### config.mk
export PLATFORM = ihp-sg13g2
export DESIGN_NAME = bus_demux2
export DESIGN_NICKNAME = d
export VERILOG_FILES = /design/src/rtl/bus_pkg.sv /design/src/rtl/bus_addr_decode.sv /design/src/rtl/bus_demux2.sv
export SDC_FILE = /design/constraint.sdc
export NUM_CORES = 1
export LEC_CHECK = 0
export BUFFER_PORTS_ARGS = -buffer_cell sg13g2_buf_2
export CAP_MARGIN = 15
export CORE_AREA = 18 18 130 133
export CTS_CLUSTER_DIAMETER = 200
export DETAILED_ROUTE_END_ITERATION = 6
export DIE_AREA = 0 0 148 151
export GPL_TIMING_DRIVEN = 0
export PLACE_DENSITY = 0.86
export REMOVE_ABC_BUFFERS = 1
export SKIP_LAST_GASP = 1
export SLEW_MARGIN = 15
export SYNTH_ARGS = -nofsm -noshare
export SYNTH_HDL_FRONTEND = slang
export SYNTH_SLANG_ARGS = --single-unit
### constraint.sdc
create_clock -name clk -period 3.8 [get_ports clk]
set_clock_uncertainty 0.1 [all_clocks]
set_input_delay 1.14 -clock clk [delete_from_list [all_inputs] [get_ports clk]]
set_output_delay 1.14 -clock clk [all_outputs]
set_load 0.02 [all_outputs]
### src/rtl/bus_pkg.sv
// rtl/bus_pkg.sv - shared target enum, request/response structs and window decode helper
package bus_pkg;

    typedef enum logic [1:0] {
        TGT_RAM  = 2'd0,
        TGT_MMIO = 2'd1,
        TGT_ERR  = 2'd2
    } tgt_e;

    typedef struct packed {
        logic [31:0] addr;
        logic        we;
        logic [31:0] wdata;
        logic [3:0]  wstrb;
    } bus_req_t;

    typedef struct packed {
        logic [31:0] rdata;
        logic        err;
    } bus_rsp_t;

    // Subtraction form avoids overflow when base+size wraps past 2^32.
    function automatic logic in_window(input logic [31:0] addr,
                                       input logic [31:0] base,
                                       input logic [31:0] size);
        return (addr >= base) && ((addr - base) < size);
    endfunction

endpackage

### src/rtl/bus_addr_decode.sv
// rtl/bus_addr_decode.sv - combinational address to target decode
module bus_addr_decode
    import bus_pkg::*;
#(
    parameter logic [31:0] RAM_BASE  = 32'h0000_0000,
    parameter logic [31:0] RAM_SIZE  = 32'h0001_0000,
    parameter logic [31:0] MMIO_BASE = 32'h1000_0000,
    parameter logic [31:0] MMIO_SIZE = 32'h0000_1000
) (
    input  logic [31:0] addr,
    output tgt_e        tgt
);

    always_comb begin
        tgt = TGT_ERR;
        if (in_window(addr, RAM_BASE, RAM_SIZE)) begin
            tgt = TGT_RAM;
        end else if (in_window(addr, MMIO_BASE, MMIO_SIZE)) begin
            tgt = TGT_MMIO;
        end
    end

endmodule

### src/rtl/bus_demux2.sv
// rtl/bus_demux2.sv - 1:2 load/store demux with in-order registered responses and local decode errors
module bus_demux2
    import bus_pkg::*;
#(
    parameter logic [31:0] RAM_BASE  = 32'h0000_0000,
    parameter logic [31:0] RAM_SIZE  = 32'h0001_0000,
    parameter logic [31:0] MMIO_BASE = 32'h1000_0000,
    parameter logic [31:0] MMIO_SIZE = 32'h0000_1000,
    parameter int unsigned MAX_OUT   = 2
) (
    input  logic        clk,
    input  logic        rst_n,
    input  logic        req_valid,
    output logic        req_ready,
    input  logic [31:0] req_addr,
    input  logic        req_we,
    input  logic [31:0] req_wdata,
    input  logic [3:0]  req_wstrb,
    output logic        t0_req_valid,
    input  logic        t0_req_ready,
    output logic [31:0] t0_req_addr,
    output logic        t0_req_we,
    output logic [31:0] t0_req_wdata,
    output logic [3:0]  t0_req_wstrb,
    input  logic        t0_rsp_valid,
    input  logic [31:0] t0_rsp_rdata,
    output logic        t1_req_valid,
    input  logic        t1_req_ready,
    output logic [31:0] t1_req_addr,
    output logic        t1_req_we,
    output logic [31:0] t1_req_wdata,
    output logic [3:0]  t1_req_wstrb,
    input  logic        t1_rsp_valid,
    input  logic [31:0] t1_rsp_rdata,
    output logic        rsp_valid,
    output logic [31:0] rsp_rdata,
    output logic        rsp_err,
    output logic        spurious
);

    localparam logic [2:0] CNT_MAX = 3'(MAX_OUT);

    tgt_e       sel;
    tgt_e       cur_tgt;
    logic [2:0] cnt;
    logic [2:0] cnt_n;
    logic [2:0] push_idx;
    logic [7:0] we_q;
    logic [7:0] we_n;
    logic       stall;
    logic       accept;
    logic       t0_hit;
    logic       t1_hit;
    logic       err_hit;
    logic       pop;
    logic       spur_evt;
    bus_req_t   req;
    bus_rsp_t   rsp_q;
    bus_rsp_t   rsp_n;

    bus_addr_decode #(
        .RAM_BASE (RAM_BASE),
        .RAM_SIZE (RAM_SIZE),
        .MMIO_BASE(MMIO_BASE),
        .MMIO_SIZE(MMIO_SIZE)
    ) u_decode (
        .addr(req_addr),
        .tgt (sel)
    );

    assign req = '{addr: req_addr, we: req_we, wdata: req_wdata, wstrb: req_wstrb};

    assign t0_req_addr  = req.addr;
    assign t0_req_we    = req.we;
    assign t0_req_wdata = req.wdata;
    assign t0_req_wstrb = req.wstrb;
    assign t1_req_addr  = req.addr;
    assign t1_req_we    = req.we;
    assign t1_req_wdata = req.wdata;
    assign t1_req_wstrb = req.wstrb;

    // Only one target may own outstanding requests, so responses can't reorder.
    assign stall        = ((cnt != 3'd0) && (sel != cur_tgt)) || (cnt == CNT_MAX);
    assign t0_req_valid = req_valid && (sel == TGT_RAM)  && !stall;
    assign t1_req_valid = req_valid && (sel == TGT_MMIO) && !stall;
    assign req_ready    = !stall && ((sel == TGT_RAM)  ? t0_req_ready :
                                     (sel == TGT_MMIO) ? t1_req_ready : 1'b1);
    assign accept       = req_valid && req_ready;

    assign t0_hit   = t0_rsp_valid && (cnt != 3'd0) && (cur_tgt == TGT_RAM);
    assign t1_hit   = t1_rsp_valid && (cnt != 3'd0) && (cur_tgt == TGT_MMIO);
    assign err_hit  = (cnt != 3'd0) && (cur_tgt == TGT_ERR);
    assign pop      = t0_hit || t1_hit || err_hit;
    assign spur_evt = (t0_rsp_valid && !t0_hit) || (t1_rsp_valid && !t1_hit);

    assign cnt_n    = cnt + {2'b00, accept} - {2'b00, pop};
    assign push_idx = cnt - {2'b00, pop};

    // In-order store flags so store responses return zero read data.
    always_comb begin
        we_n = pop ? {1'b0, we_q[7:1]} : we_q;
        if (accept) begin
            we_n[push_idx] = req_we;
        end
    end

    always_comb begin
        rsp_n = '0;
        rsp_n.err = err_hit;
        if (t0_hit && !we_q[0]) begin
            rsp_n.rdata = t0_rsp_rdata;
        end else if (t1_hit && !we_q[0]) begin
            rsp_n.rdata = t1_rsp_rdata;
        end
    end

    always_ff @(posedge clk or negedge rst_n) begin
        if (!rst_n) begin
            cnt       <= 3'd0;
            cur_tgt   <= TGT_RAM;
            we_q      <= 8'd0;
            rsp_valid <= 1'b0;
            rsp_q     <= '0;
            spurious  <= 1'b0;
        end else begin
            cnt       <= cnt_n;
            we_q      <= we_n;
            rsp_valid <= pop;
            rsp_q     <= rsp_n;
            if (accept) begin
                cur_tgt <= sel;
            end
            if (spur_evt) begin
                spurious <= 1'b1;
            end
        end
    end

    assign rsp_rdata = rsp_q.rdata;
    assign rsp_err   = rsp_q.err;

endmodule

==> flow_summary_export.csv, run 1 <==
group,metric,value,unit
layout,antenna_cells,0,
sta,tns,0,ns
sta,drv_fanout,0,
placement,gp_congestion,0.628,
layout,nFillCells,754,
clocking,cts-htree-levels,3,
layout,multi_input_area,1400,sq um
placement,hpwl,15300,microns
clocking,postCtsSetupBuffers,0,
logic_synthesis,ys_warn_count,1,
logic_synthesis,syn_avg_cell_area,14.2,sq um
logic_synthesis,synth_cell_types,26,
logic_synthesis,synth_compound_area_share,11.7,%
floorplanning,core,12600,sq um
global_routing,grt_first_pass_wirelength,23200,microns
logic_synthesis,yosysTopAreaCellShare,46.8,%
clocking,ctsLongestPathBuffers,2,
logic_synthesis,synthCells,355,
floorplanning,ios,316,
logic_synthesis,synth_area_leaders,"dfrbpq_1, buf_1, a22oi_1, mux2_1, inv_1",
logic_synthesis,synth_xor_area_share,0.578,%
layout,mostFrequentLayoutCells,"buf_2, dfrbpq_1, inv_1, a22oi_1, buf_1",
global_routing,first_global_vias,2693,
layout,nets,552,
clocking,insertion_delay,0.22,ns
clocking,cts_buffers,9,
logic_synthesis,synth_comb_area_leader,"buffers and inverters",
worst_setup_path,arrival,2.26,ns
worst_setup_path,crit_path_end_kind,"output port",
logic_synthesis,synth_seq_cells,48,
routing,routedWlPerCell,43.1,microns
global_routing,antenna_found_initial,0,
floorplanning,die-area,22300,sq um
floorplanning,die_h,151,microns
layout,seq_area,2350,sq um
floorplanning,die_w,148,microns
layout,drive_above_1_share,45.4,%
floorplanning,fp-row-count,30,
logic_synthesis,syn_area,5030,sq um
sta,fin_worst_hold_slack,0.182,ns
placement,numPortBuffers,171,
layout,layout_commonest_cell,"buf_2",
clocking,cts_tree,"done",
sta,hold_violations,0,
worst_setup_path,start_kind,"input port",
worst_setup_path,critPathKind,"input port to output port",
clocking,cts_hold_buf,0,
sta,worst_pin_slew,0.497,ns
global_routing,grt-ovfl-total,0,
routing,routed_wl,17700,microns
sta,setup_viol,0,
layout,fin_area,5800,sq um
sta,min_period,3.50,ns
pwr,p_leak,460,nW
logic_synthesis,synth_seq_area_share,46.8,%
routing,viasPerCell,6.25,
floorplanning,start_util,39.8,%
logic_synthesis,synth-simple-area-share,9.82,%
placement,dpl_cell_area,5670,sq um
outcome,status,"completed",
clocking,cts_root_buffer,"buf_4",
pwr,powerDensity,252,nW/um^2
logic_synthesis,synth_mux_area_share,5.78,%
min_path,hold_class,"flop to flop",
layout,fin_util,45.9,%
global_routing,grtUsageTotal,10.2,%
sta,max_freq,0.286,GHz
logic_synthesis,synth_area_leader_cell,"dfrbpq_1",
sta,max_slew_margin,80.2,%
layout,syn_to_final_growth,15.4,%
sta,period_share,92.1,%
routing,first_pass_iters,4,
floorplanning,n_tap_cell,0,
routing,drt-initial-drc-count,105,
pwr,ir_drop,0.00281,V
job,cap_violations,0,
worst_setup_path,path_max_fanout,4,
sta,slew_violations,0,
routing,ant_nets,0,
clocking,ctsResizeCount,0,
routing,vias,2563,
global_routing,grt_start_max_net_pins,9,
routing,drcViolationCount,0,
clocking,cts.sinks,48,
worst_setup_path,required,2.56,ns
clocking,cts.reportedPaths.clkPinSlew,0.04,ns
sta,rsz0062_at_grt,"false",
-- cell type report --
cell class	count	share of cell area, %
inverter	38	3.57
timing repair buffer	193	29.5
multi-input combinational	122	24.1
sequential	48	40.5
clock buffer	9	2.25
-- final timing paths --
path | startpoint | end | slack [ns] | cells after the start
hold / removal | spurious | spurious | 0.18 | 2
max in group asynchronous | rst_n | rsp_rdata[1] | 2.05 | 3
setup reg to reg | cnt[2] | rsp_rdata[31] | 1.92 | 7
hold reg to reg | spurious | spurious | 0.18 | 2
min in group asynchronous | rst_n | rsp_rdata[28] | 1.14 | 2
setup / recovery | req_addr[14] | t0_req_valid | 0.30 | 9
-- synthesized netlist by cell type, drive strengths merged --
library cell / n
xnor2: 2
and4: 2
nor3: 9
nand2b: 1
buf: 147
nand4: 2
nand2: 9
a22oi: 33
o21ai: 6
a221oi: 1
and2: 3
and3: 1
nand3: 4
nor2: 10
dfrbpq: 48
a21oi: 7
inv: 38
nor2b: 1
or2: 1
a21o: 7
nor4: 7
mux2: 16
-- layer usage --
metal	share of wire [%]	vias to the layer above	routed length (microns)	track usage (%)
Metal5	7.9	-	1390	3.05
Metal4	1.5	52	257	0.0213
Metal2	36	1229	6410	17.0
Metal3	54	97	9600	19.8
Metal1	-	1185	-	-
-- sequential cells by signal (all words and copies together), names as in the netlist --
register / count
cnt: 3
cur_tgt: 2
rsp_err: 1
rsp_rdata: 32
rsp_valid: 1
spurious: 1
we_q: 8
-- cell families (layout without fill, tap and decap cells) --
group | after synthesis | in the layout
AO/OA/AOI/OAI | 54 | 54
XOR/XNOR | 2 | 2
buffers and inverters | 185 | 240
flip-flops | 48 | 48
multiplexers | 16 | 16
AND/OR/NAND/NOR | 50 | 50
-- where the power goes --
| part | total (mW) | switching [mW] | internal [mW] |
|---|---|---|---|
| logic | 0.426 | 0.245 | 0.181 |
| registers | 0.846 | 0.0290 | 0.817 |
| clock network | 0.190 | 0.102 | 0.0871 |
-- critical path, cell delays in order --
cell,delay [ns]
buf_2,0.07
nor4_2,0.22
and4_1,0.21
o21ai_1,0.09
a21o_2,0.18
nand2_1,0.05
nand2_1,0.07
nor3_1,0.09
buf_2,0.14
-- metrics by stage --
stage,power (mW),setup WS (ns),instances
floorplan,1.09,0.484,208
global route,1.53,0.165,410
detailed placement,1.28,0.301,401
global placement,1.25,0.131,379
finish,1.46,0.300,410
CTS,1.47,0.296,410
No activity file was read; power rests on OpenSTA's default activity.
==> run 2, diff against run 1 <==
- CORE_AREA: 18 18 130 133 -> 18 18 139 142
- DIE_AREA: 0 0 148 151 -> 0 0 157 160
- PLACE_DENSITY: 0.86 -> 0.78
- clock period: 3.8 -> 3.2 ns (I/O delays scaled with it)
==> run 2 against run 1 <==
Cell count rose by 0.49%. First-iteration DRC count rose by 2.9%. Setup slack got worse by 0.20 ns. Non-clock buffer count rose by 2. Critical endpoint unchanged. Cell area rose by 0.44%. Critical path depth did not move. Global-route usage fell by 1.4 points.
==> flow_summary_export.csv, run 2 (synthesis results as in run 1) <==
group,metric,value,unit
outcome,status,"completed",
clocking,cts_root_buffer,"buf_4",
layout,syn_to_final_growth,15.9,%
layout,seq_area,2350,sq um
min_path,hold_class,"flop to flop",
routing,routed_wl,17400,microns
clocking,cts.sinks,48,
clocking,ctsLongestPathBuffers,2,
sta,tns,0,ns
worst_setup_path,crit_path_end_kind,"output port",
min_path,min_from,"spurious",
pwr,clkPwrFrac,13.0,%
layout,final_cells,412,
pwr,power,1.73,mW
floorplanning,fp-row-count,32,
routing,drt-initial-drc-count,108,
pwr,switching_power,440,uW
layout,mostFrequentLayoutCells,"buf_2, dfrbpq_1, inv_1, a22oi_1, buf_1",
global_routing,grtUsageTotal,8.79,%
layout,largest_register_ffs,32,
clocking,cts-htree-levels,3,
floorplanning,die_w,157,microns
routing,ant_nets,0,
sta,drv_fanout,0,
global_routing,grt-ovfl-total,0,
sta,setup_viol,0,
global_routing,antenna_found_initial,0,
layout,nets,554,
floorplanning,n_tap_cell,0,
sta,rsz0062_at_grt,"false",
pwr,seqPwrFrac,58.0,%
layout,drive_above_1_share,45.4,%
floorplanning,start_util,34.5,%
min_path,hold_depth,2,
layout,nFillCells,909,
min_path,worst_hold_path.endpoint,"spurious",
worst_setup_path,reg2reg_from,"cnt[2]",
routing,viasPerCell,6.22,
floorplanning,die-area,25100,sq um
sta,max_freq,0.323,GHz
routing,drcViolationCount,0,
placement,placed_cells,401,
pwr,p_comb_share,29.0,%
clocking,cts.reportedPaths.clkPinSlew,0.04,ns
pwr,p_int,1.29,mW
sta,worst_pin_slew,0.296,ns
routing,first_pass_iters,4,
floorplanning,core,14600,sq um
worst_setup_path,path_max_fanout,4,
pwr,p_leak,581,nW
routing,routedWlPerCell,42.3,microns
floorplanning,die_h,160,microns
sta,hold_violations,0,
clocking,cts_hold_buf,0,
placement,numPortBuffers,171,
layout,layout_commonest_cell,"buf_2",
sta,min_period,3.10,ns
clocking,insertion_delay,0.23,ns
pwr,powerDensity,297,nW/um^2
worst_setup_path,ff2ff_setup_slack,1.60,ns
global_routing,first_global_vias,2765,
worst_setup_path,crit_start,"req_addr[15]",
worst_setup_path,rr_worst_depth,7,
worst_setup_path,worstReg2RegEnd,"rsp_rdata[30]",
pwr,ir_drop,0.00348,V
job,cap_violations,0,
pwr,switching_share,25.4,%
sta,fin_ws,0.103,ns
worst_setup_path,critPathKind,"input port to output port",
global_routing,grt_first_pass_wirelength,22800,microns
placement,hpwl,14900,microns
layout,multi_input_area,1410,sq um
worst_setup_path,required,2.14,ns
routing,vias,2564,
sta,slew_violations,0,
sta,max_slew_margin,88.2,%
clocking,cts_tree,"done",
worst_setup_path,start_kind,"input port",
placement,gp_congestion,0.620,
global_routing,grt_start_max_net_pins,9,
floorplanning,ios,316,
sta,fin_worst_hold_slack,0.181,ns
placement,post-place-ws,0.0886,ns
sta,period_share,96.8,%
worst_setup_path,arrival,2.04,ns
clocking,cts_buffers,9,
layout,antenna_cells,0,
run 2: cell types whose count changed in the layout (fill, tap and decap cells not counted):
cell    change
buf_1       +2
nor4_1      -1
nor4_2      +1
run 2: stage by stage:
| step | area [sq um] | util (%) |
|---|---|---|
| after global routing | 5830 | 40.0 |
| after CTS | 5800 | 39.8 |
| final | 5830 | 40.0 |
| after detailed placement | 5670 | 38.9 |
| after global placement | 5510 | 37.8 |
| after floorplan | 3960 | - |
run 2: worst max path at each step:
stage | to | slack [ns] | cells after the start
6_report | t0_req_valid | 0.10 | 9
5_1_grt | t0_req_valid | 0.003 | 9
4_1_cts | t0_req_valid | 0.08 | 9
3_5_place_dp | t0_req_valid | 0.09 | 9
3_3_place_gp | rsp_rdata[15] | -0.42 | 5
2_1_floorplan | t0_req_valid | 0.24 | 7
run 2: repair_timing:
item                                    in CTS  in global routing
gates resized for setup                      0                  1
endpoints found under the setup margin       0                  2
hold endpoints to repair                     0                  0
setup buffers                                0                  2
run 2: area by class of cell:
type,count,share of cell area [%]
Timing Repair Buffer,195,29.6
Clock buffer,9,2.24
Sequential cell,48,40.4
Multi-Input combinational cell,122,24.2
Inverter,38,3.55
run 2: routing by layer:
layer	GRT usage, %	vias to the layer above	wire length, microns
Metal1	-	1194	-
Metal2	13.6	1214	6290
Metal3	17.7	80	9480
Metal4	0.0355	76	160
Metal5	2.91	-	1510
run 2: worst max-delay path: stages:
cell     delay, ns
buf_2         0.07
nor4_2        0.19
and4_1        0.20
o21ai_1       0.09
a21o_2        0.18
nand2_1       0.05
nand2_1       0.07
nor3_1        0.09
buf_2         0.13
run 2: power by group through the flow:
stage,clock network (mW),logic [mW],registers [mW]
after floorplan,0,0.232,1.06
after detailed placement,0,0.502,1.01
after global routing,0.256,0.549,1.01
after global placement,0,0.474,1.02
final,0.225,0.502,1.00
after CTS,0.235,0.504,1.00
